## src/rtl/bist_session_ctrl_pkg.sv

```systemverilog
// Shared definitions for the BIST session controller: FSM state encodings
// and the default MISR signature width.
package bist_session_ctrl_pkg;

   localparam int SIG_W_DEF = 16;

   typedef enum logic [2:0] {
      S_IDLE    = 3'd0,
      S_INIT    = 3'd1,
      S_RUN     = 3'd2,
      S_FLUSH   = 3'd3,
      S_COMPARE = 3'd4,
      S_DONE    = 3'd5
   } bist_state_e;

endpackage

```

## src/rtl/bist_session_ctrl_edge_det.sv

```systemverilog
// Registered rising-edge detector. The history flop has a configurable reset
// value so a level already high when reset releases is not seen as an edge.
module bist_edge_det #(
   parameter logic RST_VAL = 1'b1
) (
   input  logic clk,
   input  logic reset,
   input  logic din,
   output logic rise
);

   logic prev;

   // History flop: remembers last cycle's input level.
   always_ff @(posedge clk) begin
      if (reset) prev <= RST_VAL;
      else       prev <= din;
   end

   assign rise = din & ~prev;

endmodule

```

## src/rtl/bist_session_ctrl.sv

```systemverilog
// Session-level BIST sequencer: on a bist_start rising edge it initialises the
// LFSR and MISR, applies N_PATTERNS patterns, lets the CUT pipeline drain into
// the MISR for PIPE_LAT cycles, then checks the signature against GOLDEN_SIG.
module bist_session_ctrl
   import bist_session_ctrl_pkg::*;
#(
   parameter int               N_PATTERNS = 100,
   parameter int               PIPE_LAT   = 1,
   parameter int               SIG_W      = SIG_W_DEF,
   parameter logic [SIG_W-1:0] GOLDEN_SIG = '0,
   parameter int               CNT_W      = 8
) (
   input  logic             clk,
   input  logic             reset,
   input  logic             bist_start,
   input  logic [SIG_W-1:0] signature,
   output logic             lfsr_rst,
   output logic             lfsr_en,
   output logic             misr_rst,
   output logic             misr_en,
   output logic             running,
   output logic             bist_end,
   output logic             pass_nfail
);

   // Terminal counts; the flush value is unused when there is no CUT latency.
   localparam logic [CNT_W-1:0] RUN_LAST   = CNT_W'(N_PATTERNS - 1);
   localparam logic [CNT_W-1:0] FLUSH_LAST = (PIPE_LAT > 0) ? CNT_W'(PIPE_LAT - 1) : '0;

   bist_state_e      state, state_nxt;
   logic [CNT_W-1:0] cnt;
   logic             start_edge;

   // History resets high so a start held through reset needs a fresh 0->1.
   bist_edge_det #(.RST_VAL(1'b1)) u_start_edge (
      .clk   (clk),
      .reset (reset),
      .din   (bist_start),
      .rise  (start_edge)
   );

   // State register.
   always_ff @(posedge clk) begin
      if (reset) state <= S_IDLE;
      else       state <= state_nxt;
   end

   // Next-state and Moore output decode.
   always_comb begin
      state_nxt = state;
      lfsr_rst  = 1'b0;
      lfsr_en   = 1'b0;
      misr_rst  = 1'b0;
      misr_en   = 1'b0;
      running   = 1'b0;
      bist_end  = 1'b0;
      case (state)
         S_IDLE: begin
            if (start_edge) state_nxt = S_INIT;
         end
         S_INIT: begin
            lfsr_rst  = 1'b1;
            misr_rst  = 1'b1;
            running   = 1'b1;
            state_nxt = S_RUN;
         end
         S_RUN: begin
            lfsr_en = 1'b1;
            misr_en = 1'b1;
            running = 1'b1;
            if (cnt == RUN_LAST) state_nxt = (PIPE_LAT > 0) ? S_FLUSH : S_COMPARE;
         end
         S_FLUSH: begin
            misr_en = 1'b1;
            running = 1'b1;
            if (cnt == FLUSH_LAST) state_nxt = S_COMPARE;
         end
         S_COMPARE: begin
            running   = 1'b1;
            state_nxt = S_DONE;
         end
         S_DONE: begin
            bist_end  = 1'b1;
            state_nxt = S_IDLE;
         end
         default: state_nxt = S_IDLE;
      endcase
   end

   // Pattern / flush counter; restarts from zero at each phase boundary.
   always_ff @(posedge clk) begin
      if (reset) begin
         cnt <= '0;
      end else begin
         case (state)
            S_RUN:   cnt <= (cnt == RUN_LAST)   ? '0 : cnt + CNT_W'(1);
            S_FLUSH: cnt <= (cnt == FLUSH_LAST) ? '0 : cnt + CNT_W'(1);
            default: cnt <= '0;
         endcase
      end
   end

   // Verdict register: cleared at session start, loaded at compare, held after.
   always_ff @(posedge clk) begin
      if (reset)                   pass_nfail <= 1'b0;
      else if (state == S_INIT)    pass_nfail <= 1'b0;
      else if (state == S_COMPARE) pass_nfail <= (signature == GOLDEN_SIG);
   end

endmodule

```

## config.mk

```make
export PLATFORM = ihp-sg13g2
export DESIGN_NAME = bist_session_ctrl
export DESIGN_NICKNAME = d
export VERILOG_FILES = /design/src/rtl/bist_session_ctrl_pkg.sv /design/src/rtl/bist_session_ctrl_edge_det.sv /design/src/rtl/bist_session_ctrl.sv
export SDC_FILE = /design/constraint.sdc
export NUM_CORES = 1
export LEC_CHECK = 0
export ABC_AREA = 1
export ABC_CLOCK_PERIOD_IN_PS = 1000
export BUFFER_PORTS_ARGS = -buffer_cell sg13g2_buf_2
export CORE_AREA = 25 25 88 91
export CTS_CLUSTER_SIZE = 4
export DETAILED_ROUTE_END_ITERATION = 12
export DIE_AREA = 0 0 113 116
export PLACE_DENSITY = 0.7
export RECOVER_POWER = 50
export SYNTH_ARGS = -nofsm -noshare
export SYNTH_HDL_FRONTEND = slang
export SYNTH_SLANG_ARGS = --single-unit
```

## constraint.sdc

```tcl
create_clock -name clk -period 1 [get_ports clk]
set_input_delay 0.2 -clock clk [delete_from_list [all_inputs] [get_ports clk]]
set_output_delay 0.2 -clock clk [all_outputs]
set_load 0.005 [all_outputs]
```

Word level (Yosys, flattened, before mapping)
Cells that the tools add are included.

cells by class
  add/sub/neg operators = 1
  equality and inequality tests = 9
  mux-type cells = 12
  bitwise operators = 2
  reduce and logical (&&, ||, !) cells = 7

operator list
  operator             number
  $logic_not 16->1     1
  $mux 8               2
  $pmux 8 s2           1
  $pmux 3 s5           1
  $mux 3               3
  $add 8x1->8 const B  1
  $eq 8x7->1 const B   1
  $logic_not 8->1      1
  $eq 3x2->1 const B   2
  $eq 3x3->1 const B   2
  $ne 2x2->1 const B   3
  $mux 1               5
  $reduce_or 2->1      2
  $reduce_or 4->1      1
  $eq 3x1->1 const B   1
  $logic_not 3->1      1
  $reduce_and 3->1     1
  $and 1x1->1          1
  $not 1->1            1

storage, ports and cells
  logic and storage cells = 35
  output and inout bits = 7
  input bits = 19
  register bits after elaboration = 13

Depth between registers and ports, before layout
Gate-level depths: netlist of the first run.

  depth in word-level cells = 4
  gate-level depth with buffers = 8

By module
From an unflattened synthesis of the first run, not the netlist that was laid out.

unflattened totals
  cell total of the unflattened synthesis = 110
  area total of the unflattened synthesis = 1498.7 um^2

by module, submodules not included
  module             times used  area an instance (um^2)  cells an instance  seq. area each (um^2)
  bist_session_ctrl  1           1402.5                   104                587.9
  bist_edge_det      1           96.2                     6                  49.0

Worst setup path after synthesis of the first run
No wires, ideal clock.

  path type = register -> output
  start point = register state[0]
  end point = output running
  setup slack = 0.202 ns
  required time = 0.800 ns
  data arrival time = 0.598 ns
  cell stages (with the launch flop) = 5
  cell sequence = dfrbpq_1 > inv_1 > nor3_1 > nor2_1 > nand2_1

between the ends
  word-level cells in the longest chain between the ends = 3
  elaborated cells between the ends (all ways) = 6

RTL lines
  what                                  line                     RTL
  from (decl)                           bist_session_ctrl.sv:30  bist_state_e state, state_nxt;
  from (signal assigned)                bist_session_ctrl.sv:45  else state <= state_nxt;
  $eq 3x1->1 (tied with other cells)    bist_session_ctrl.sv:57  case (state)
  $reduce_or 4->1 (no source line) (*)  --
  $mux 1 (*)                            bist_session_ctrl.sv:57
  to (decl)                             bist_session_ctrl.sv:21  output logic running,

Mark *: on every way between the ends. The rest lies on a longest branch, timed or not.

Worst setup path in the final report of the first run
  start point = register state[2]
  end point = output running

Same word-level chain as after synthesis.

==> results.toml, run 1 <==
[global_routing]
globalRouteTotalUtil_pct = 3.38
grt_pass1_wl_um = 4820
overflow = 0
grt_start_max_net_pins = 8
grt_pass1_vias = 773
antenna_found_initial = 0

[placed_design]
place.port_buffers = 25
dpl.hpwl_um = 2600
place.gp.congestion = 0.579

[floorplanning]
core-area_mm2 = 0.00401
dieArea_mm2 = 0.0131
fp.dieH_um = 116
row_count = 17
initial_utilization_pct = 35.3
die_w_um = 113
io_pins = 26
tap_cells = 0

[timing]
finalCritPeriodShare_pct = 98.0
slew_headroom_pct = 91.8
clock.fmax_mhz = 1020
setup_viol = 0
rsz0062_at_grt = "true"
worst_pin_slew_ns = 0.205
fin_crit_ns = 0.980
finalClockSkew_ns = 0.00218
hold_violations = 0
drv_fanout = 0
finalMaxSlewViolations = 0
hold_ws_ns = 0.181

[pwr]
p_clk_share_pct = 11.2
total_power_w = 0.00147
cellPowerDensity_mw_per_mm2 = 774
vdd_drop_max_uv = 6210
p_int_w = 0.00107
seqPwrFrac_pct = 55.0
p_sw_w = 0.000407
p_leak_nw = 135
combPwrFrac_pct = 33.8
sw_frac_of_total_pct = 27.7

[synth]
synth-seq-cells = 13
yosysTopAreaCellShare_pct = 44.9
synth.top_cells.by_area = "dfrbpq_1 45%, nand2_1 7.7%, nor2_1 7.7%"
synth_area_mm2 = 0.00142
syn_area_per_cell_um2 = 13.6
synthTopCellsByCount = "15 x nand2_1, 15 x nor2_1, 13 x dfrbpq_1, 12 x inv_1"
ys_seq_area_share_pct = 44.9
synthCells = 104
yosys.area.top_type = "dfrbpq_1"
yosysWarnings = 1
synth_ff_type = "dfrbpq_1"
synth.distinct_cells = 22

[min_path]
hp-class = "input port to flip-flop"
worstHoldPathCells = 2

[setup_path]
crit_path_max_fanout = 4
crit_cells = 6
required_ns = 0.80
crit_top_cell = "nor2_2"
worstPathCellList = "inv_2, nand2_2, nor2_2, nor2_2, nand2_1, buf_2"
worst_setup_path_end_kind = "output pin"
arrival_ns = 0.78
crit_slowest_cell = "dfrbpq_2"
startpoint_type = "flip-flop"
crit_type = "flip-flop to output pin"
crit_buf_inv = 2
r2r_cells = 8
crit_family = "simple AND/OR/NAND/NOR gates"
slowest_delay_ns = 0.21

[cells_and_area]
final_nets = 179
synthToLayoutAreaGrowth_pct = 34.3
diodes = 0
fillers = 272
drive_above_1_share_pct = 36.5

[drt]
drc = 0
drt_pass1_iterations = 4
vias_per_cell = 4.88
vias = 776
wl_per_cell_um = 19.7
ant_nets = 0
wl_um = 3130
drt_iter0_markers = 40

[cts]
clk_latency_ns = 0.17
clkSinkCount = 13
h-tree-depth = 1
cts.root.buffer_cell = "buf_2"
cts_made_buffers = 3
clkTransAtPathRegs_ns = 0.07
clockBufferDepth = 2
cts_tree = "built"

[outcome]
status = "finished, final reports clean"

[run]
drv_cap = 0
==> cells by family after synthesis <==
logic type                Yosys count  share of synthesized area (%)
AOI/OAI and AO/OA                  10                           6.79
xor gates and xnor gates            2                           2.05
buffers and inverters              16                           6.66
DFF                                13                           44.9
other                               1                          0.512
and+or+nand+nor                    62                           39.1
==> per-layer routing <==
layer	routed length (um)	share of wire, %	vias up	global-route usage, %
Metal5	0	0	-	0
Metal2	1550	49	322	8.05
Metal1	-	-	435	-
Metal3	1510	48	19	5.68
Metal4	79	2.5	0	0
==> power by group through the flow <==
stage	Clock, W	Sequential [W]	Combinational (W)
2_1_floorplan	0	0.000804	0.000234
3_3_place_gp	0	0.000814	0.000382
3_5_place_dp	0	0.000818	0.000394
4_1_cts	0.000174	0.000809	0.000455
5_1_grt	0.000189	0.000814	0.000554
6_report	0.000165	0.000810	0.000498
==> stage by stage <==
| stage | setup slack [ns] | instance area (um^2) | std cells | TNS, ns | utilization [%] |
|---|---|---|---|---|---|
| finish | 0.0202 | 1900 | 159 | 0 | 47.5 |
| global route | -0.0498 | 1900 | 159 | -0.139 | 47.5 |
| CTS | 0.000718 | 1840 | 151 | 0 | 45.9 |
| detailed placement | 0.0988 | 1730 | 141 | 0 | 43.2 |
| global placement | 0.127 | 1730 | 141 | 0 | 43.2 |
| floorplan | 0.202 | 1500 | 116 | 0 | - |
==> area by class of cell <==
| cell class | instances | area (um^2) | area share, % |
|---|---|---|---|
| Tie cell | 13 | 94.3 | 4.96 |
| Clock inverter | 1 | 5.44 | 0.286 |
| Timing Repair Buffer | 40 | 337 | 17.7 |
| Sequential cell | 13 | 646 | 33.9 |
| Multi-Input combinational cell | 74 | 704 | 37.0 |
| Clock buffer | 3 | 27.2 | 1.43 |
| Inverter | 15 | 88.9 | 4.67 |
==> placed cells by master, fill, tap and decap left out, drive strengths merged, types with 2 or more instances in the layout <==
cell / instances
dfrbpq: 13
nor4: 3
nor3: 9
nor2b: 3
a21oi: 8
tiehi: 13
o21ai: 2
nand2: 19
nand2b: 4
nand3: 4
buf: 43
nor2: 20
inv: 16
==> worst paths after layout <==
kind / from / to / slack, ns
worst max register to register: state[2]$_SDFFE_PP0P_ / state[0]$_SDFFE_PP0P_ / 0.08
worst min register to register: pass_nfail$_SDFFE_PP0P_ / pass_nfail$_SDFFE_PP0P_ / 0.31
worst max-delay path: state[2]$_SDFFE_PP0P_ / running / 0.02
worst min-delay path: bist_start / u_start_edge.prev$_SDFF_PP1_ / 0.18
==> flip-flops by register name, summed over array words and instances, names as in the netlist <==
signal,flops
cnt,8
u_start_edge.prev,1
state,3
pass_nfail,1
==> repair_timing <==
| item | CTS | global route |
|---|---|---|
| hold buffers | 0 | 0 |
| setup buffers | 6 | 8 |
| pin swaps | 0 | 5 |
| gates resized for setup | 10 | 4 |
| setup endpoints to repair | 3 | 6 |
Power figures use the tool's default switching activity.
==> inputs of run 2 (changes only) <==
==> constraint.sdc (replaced) <==
create_clock -name clk -period 1 [get_ports clk]
set_input_delay 0.05 -clock clk [delete_from_list [all_inputs] [get_ports clk]]
set_output_delay 0.05 -clock clk [all_outputs]
set_load 0.005 [all_outputs]
==> results.toml, run 2 (synthesis results as in run 1) <==
[cells_and_area]
final_cell_mix = "24 x buf_2, 15 x nor2_1, 15 x nand2_1, 13 x tiehi, 12 x inv_1"
diodes = 0
multiInputGateArea_um2 = 686
synthToLayoutAreaGrowth_pct = 26.2
fillers = 258
fin_area_mm2 = 0.00179
largestRegisters = "cnt (8), state (3)"
final_nets = 166
largest_register = "cnt"
drive_above_1_share_pct = 32.2
largest_reg_flops = 8
fin_cells = 146
seq_area_um2 = 644
layout_commonest_cell = "buf_2"

[setup_path]
r2r_start = "cnt[1]$_SDFF_PP0_"
required_ns = 0.95
worstSetupStartpoint = "state[2]$_SDFFE_PP0P_"
arrival_ns = 0.86
r2r-end = "cnt[7]$_SDFF_PP0_"
crit_path_max_fanout = 4
crit_type = "flip-flop to output pin"
r2r_cells = 6
worst_setup_path_end_kind = "output pin"
r2r_slack_ns = 0.09
startpoint_type = "flip-flop"

[timing]
worst_pin_slew_ns = 0.194
slew_headroom_pct = 92.3
clock.fmax_mhz = 1100
finalClockSkew_ns = 0.0122
finalCritPeriodShare_pct = 91.0
fin_crit_ns = 0.910
drv_fanout = 0
setup_viol = 0
hold_violations = 0
finalMaxSlewViolations = 0

[cts]
cts_tree = "built"
cts.root.buffer_cell = "buf_2"
clk_latency_ns = 0.18
clkTransAtPathRegs_ns = 0.08
h-tree-depth = 1
clockBufferDepth = 2
cts_made_buffers = 3
clkSinkCount = 13

[drt]
ant_nets = 0
vias_per_cell = 4.84
drt_iter0_markers = 69
wl_per_cell_um = 20.7
wl_um = 3020
vias = 707
drc = 0
drt_pass1_iterations = 3

[global_routing]
antenna_found_initial = 0
grt_pass1_wl_um = 4740
globalRouteTotalUtil_pct = 3.37
grt_pass1_vias = 748
overflow = 0
grt_start_max_net_pins = 8

[min_path]
hp-start = "bist_start"
hp-class = "input port to flip-flop"
worstHoldPathCells = 2
hold_end = "u_start_edge.prev$_SDFF_PP1_"

[pwr]
cellPowerDensity_mw_per_mm2 = 765
vdd_drop_max_uv = 7640
p_leak_nw = 144

[run]
drv_cap = 0

[floorplanning]
dieArea_mm2 = 0.0131
io_pins = 26
row_count = 17
die_w_um = 113
fp.dieH_um = 116
initial_utilization_pct = 35.3
core-area_mm2 = 0.00401
tap_cells = 0

[placed_design]
dp.cells = 141
place.gp.congestion = 0.581
dpl.hpwl_um = 2530
placed_area_mm2 = 0.00173
place.port_buffers = 25

[outcome]
status = "finished, final reports clean"
[run 2: cell types whose count changed in the layout (fill, tap and decap cells not counted), moves of 3 or more]
cell,before,now
buf_1,14,5
buf_2,29,24
nor2_1,12,15
nor2_2,8,5
[run 2: what timing repair did]
| action | 4_1_cts | 5_1_grt |
|---|---|---|
| setup buffers | 0 | 0 |
| hold endpoints to repair | 0 | 1 |
| setup endpoints to repair | 0 | 5 |
| hold buffers | 0 | 1 |
| resized for setup | 0 | 6 |
[run 2: how the worst max path moves through the flow]
stage	endpoint	slack, ns	cells past startpoint
final	running	0.09	6
after global routing	running	-0.0003	5
after CTS	running	0.02	5
after detailed placement	cnt[2]$_SDFF_PP0_	0.12	5
after global placement	cnt[6]$_SDFF_PP0_	0.13	6
after floorplan	cnt[7]$_SDFF_PP0_	0.24	6
[run 2: final cells by class]
type	count	share of cell area (%)
repair buffers	27	13.6
tie cells	13	5.27
multi-input cells	74	38.3
clock buffers	3	1.52
inverters	15	4.97
clock inverters	1	0.304
flip-flops and latches	13	36.0
[run 2: metal layers]
metal	GRT usage [%]	wire length (um)	up-vias
Metal5	0	0	-
Metal4	0	0	0
Metal3	5.77	1490	0
Metal2	7.91	1530	297
Metal1	-	-	410
[run 2: stage by stage]
| stage | hold slack [ns] | setup TNS (ns) | setup WS [ns] | total power, W | utilization, % |
|---|---|---|---|---|---|
| 2_1_floorplan | 0.106 | 0 | 0.241 | 0.00104 | - |
| 3_3_place_gp | 0.194 | 0 | 0.130 | 0.00119 | 43.2 |
| 3_5_place_dp | 0.195 | 0 | 0.124 | 0.00120 | 43.2 |
| 4_1_cts | 0.00579 | 0 | 0.0167 | 0.00137 | 44.0 |
| 5_1_grt | 0.0111 | -0.000270 | -0.000270 | 0.00146 | 44.6 |
| 6_report | 0.0231 | 0 | 0.0903 | 0.00137 | 44.6 |
[run 2: power by group]
part / switching, W / internal (W)
clock: 0.000108 / 0.0000634
combinational: 0.000219 / 0.000168
sequential: 0.0000427 / 0.000767
[run 2: worst max-delay path: stages, from the launching register on]
cell and delay [ns]:
dfrbpq_1 0.25, inv_2 0.06, nand2_2 0.06, nor2_2 0.05
nor2b_1 0.11, nand2_1 0.07, buf_2 0.09
==> inputs of run 3 (changes only) <==
--- a/config.mk
+++ b/config.mk
@@ -6,13 +6,13 @@
 export NUM_CORES = 1
 export LEC_CHECK = 0
 export ABC_AREA = 1
-export ABC_CLOCK_PERIOD_IN_PS = 1000
+export ABC_CLOCK_PERIOD_IN_PS = 800
 export BUFFER_PORTS_ARGS = -buffer_cell sg13g2_buf_2
 export CORE_AREA = 25 25 88 91
 export CTS_CLUSTER_SIZE = 4
 export DETAILED_ROUTE_END_ITERATION = 12
 export DIE_AREA = 0 0 113 116
-export PLACE_DENSITY = 0.7
+export PLACE_DENSITY = 0.73
 export RECOVER_POWER = 50
 export SYNTH_ARGS = -nofsm -noshare
 export SYNTH_HDL_FRONTEND = slang
==> constraint.sdc (replaced) <==
create_clock -name clk -period 0.8 [get_ports clk]
set_input_delay 0.04 -clock clk [delete_from_list [all_inputs] [get_ports clk]]
set_output_delay 0.04 -clock clk [all_outputs]
set_load 0.005 [all_outputs]
==> results.toml, run 3 (synthesis results as in run 1) <==
[drt]
drt_pass1_iterations = 4
wl_um = 3690
drc = 0
ant_nets = 0
drt_iter0_markers = 32
vias = 844
vias_per_cell = 4.64
wl_per_cell_um = 20.3

[timing]
tns_ns = -0.822
finalMaxSlewViolations = 0
hold_violations = 0
hold_ws_ns = 0.0227
drv_fanout = 0
clock.fmax_mhz = 1100
rsz0062_at_grt = "true"
setup_viol = 13
finalCritPeriodShare_pct = 114
finalWorstSetupSlack_ns = -0.110
slew_headroom_pct = 92.6
finalClockSkew_ns = 0.00905
fin_crit_ns = 0.910
worst_pin_slew_ns = 0.187

[floorplanning]
io_pins = 26
tap_cells = 0
dieArea_mm2 = 0.0131
row_count = 17
die_w_um = 113
initial_utilization_pct = 35.3
core-area_mm2 = 0.00401
fp.dieH_um = 116

[pwr]
combPwrFrac_pct = 38.3
p_clk_share_pct = 10.5
seqPwrFrac_pct = 51.2
vdd_drop_max_uv = 14900
p_int_w = 0.00139
p_sw_w = 0.000572
sw_frac_of_total_pct = 29.1
cellPowerDensity_mw_per_mm2 = 897
p_leak_nw = 120

[cells_and_area]
synthToLayoutAreaGrowth_pct = 54.5
largest_reg_flops = 8
layout_commonest_cell = "buf_2"
final_cell_mix = "34 x buf_2, 30 x buf_1, 13 x tiehi, 12 x inv_1"
diodes = 0
largest_register = "cnt"
drive_above_1_share_pct = 44.5
largestRegisters = "cnt (8), state (3)"
final_nets = 202

[setup_path]
startpoint_type = "flip-flop"
crit_type = "flip-flop to flip-flop"
crit_slowest_cell = "dfrbpq_2"
worstPathCellList = "nand2_2, buf_8, nor3_2, nand2_2, nor2_2, buf_1, nor3_2"
worst_setup_path_end_kind = "flip-flop"
crit_path_max_fanout = 3
required_ns = 0.86
slowest_delay_ns = 0.22
arrival_ns = 0.97
r2r_cells = 7

[global_routing]
overflow = 0
antenna_found_initial = 0
grt_pass1_vias = 870
globalRouteTotalUtil_pct = 3.72
grt_start_max_net_pins = 8
grt_pass1_wl_um = 5400

[cts]
clk_latency_ns = 0.17
clkSinkCount = 13
cts_made_buffers = 3
cts.root.buffer_cell = "buf_2"
cts_tree = "built"
h-tree-depth = 1
clockBufferDepth = 2
clkTransAtPathRegs_ns = 0.08

[outcome]
violations = "setup timing"
status = "finished with violations"

[min_path]
hp-class = "input port to flip-flop"
worstHoldPathCells = 2

[placed_design]
place.port_buffers = 25
dpl.hpwl_um = 2780
place.gp.congestion = 0.587

[run]
drv_cap = 0
## run 3: changes by cell type in the layout (fill, tap and decap cells not counted), moves of 4 or more
cell      change
nand2_2       +5
buf_2        +10
dfrbpq_1      -4
nor3_1        -4
dfrbpq_2      +4
nor2_1        -5
buf_1        +25
nor2_2        +5
nor3_2        +4
nand2_1       -5
## run 3: through the flow
stage | total power, W | utilization (%) | setup WS (ns) | cell area [um^2] | instances
after floorplan | 0.00130 | - | 0.0414 | 1500 | 116
after global placement | 0.00155 | 46.4 | -0.0590 | 1860 | 159
after detailed placement | 0.00158 | 46.4 | -0.0827 | 1860 | 159
after CTS | 0.00187 | 50.2 | -0.0773 | 2010 | 171
after global routing | 0.00209 | 54.6 | -0.175 | 2190 | 182
final | 0.00196 | 54.6 | -0.110 | 2190 | 182
## run 3: cell type report
| type | instances | area (um^2) |
|---|---|---|
| clock buffer | 3 | 27.2 |
| sequential | 13 | 651 |
| clock inverter | 1 | 5.44 |
| fill | 259 | 1820 |
| timing repair buffer | 63 | 539 |
| inverter | 15 | 92.5 |
| multi-input combinational | 74 | 780 |
| tie | 13 | 94.3 |
## run 3: worst paths after layout
path	from	end	slack, ns
hold / removal	bist_start	u_start_edge.prev$_SDFF_PP1_	0.02
setup / recovery	cnt[0]$_SDFF_PP0_	cnt[6]$_SDFF_PP0_	-0.11
setup reg to reg	cnt[0]$_SDFF_PP0_	cnt[6]$_SDFF_PP0_	-0.11
hold reg to reg	pass_nfail$_SDFFE_PP0P_	pass_nfail$_SDFFE_PP0P_	0.33
## run 3: power groups by stage
stage	clock network (W)	registers (W)	logic (W)
floorplan	0	0.00101	0.000293
global placement	0	0.00100	0.000547
detailed placement	0	0.00101	0.000568
CTS	0.000219	0.00100	0.000650
global route	0.000248	0.00101	0.000835
finish	0.000206	0.00101	0.000752
## run 3: critical path, delay by kind of cell, from the launching register on
family,cells,cell delay (ns)
DFF,1,0.22
and+or+nand+nor,5,0.41
buffers and inverters,2,0.18
## run 3: repair_timing
action                                  in CTS  in global routing
endpoints found under the setup margin      15                 18
hold endpoints to repair                     0                  1
gates resized for setup                     19                 18
pin swaps                                    8                 13
setup buffers                                9                 11
hold buffers                                 0                  1
## run 3: routing by layer
| layer | wire length (um) | share of wire (%) | track usage [%] | up-vias |
|---|---|---|---|---|
| Metal1 | - | - | - | 483 |
| Metal2 | 2110 | 57 | 9.11 | 354 |
| Metal5 | 0 | 0 | 0 | - |
| Metal3 | 1540 | 42 | 6.05 | 7 |
| Metal4 | 35 | 0.95 | 0 | 0 |
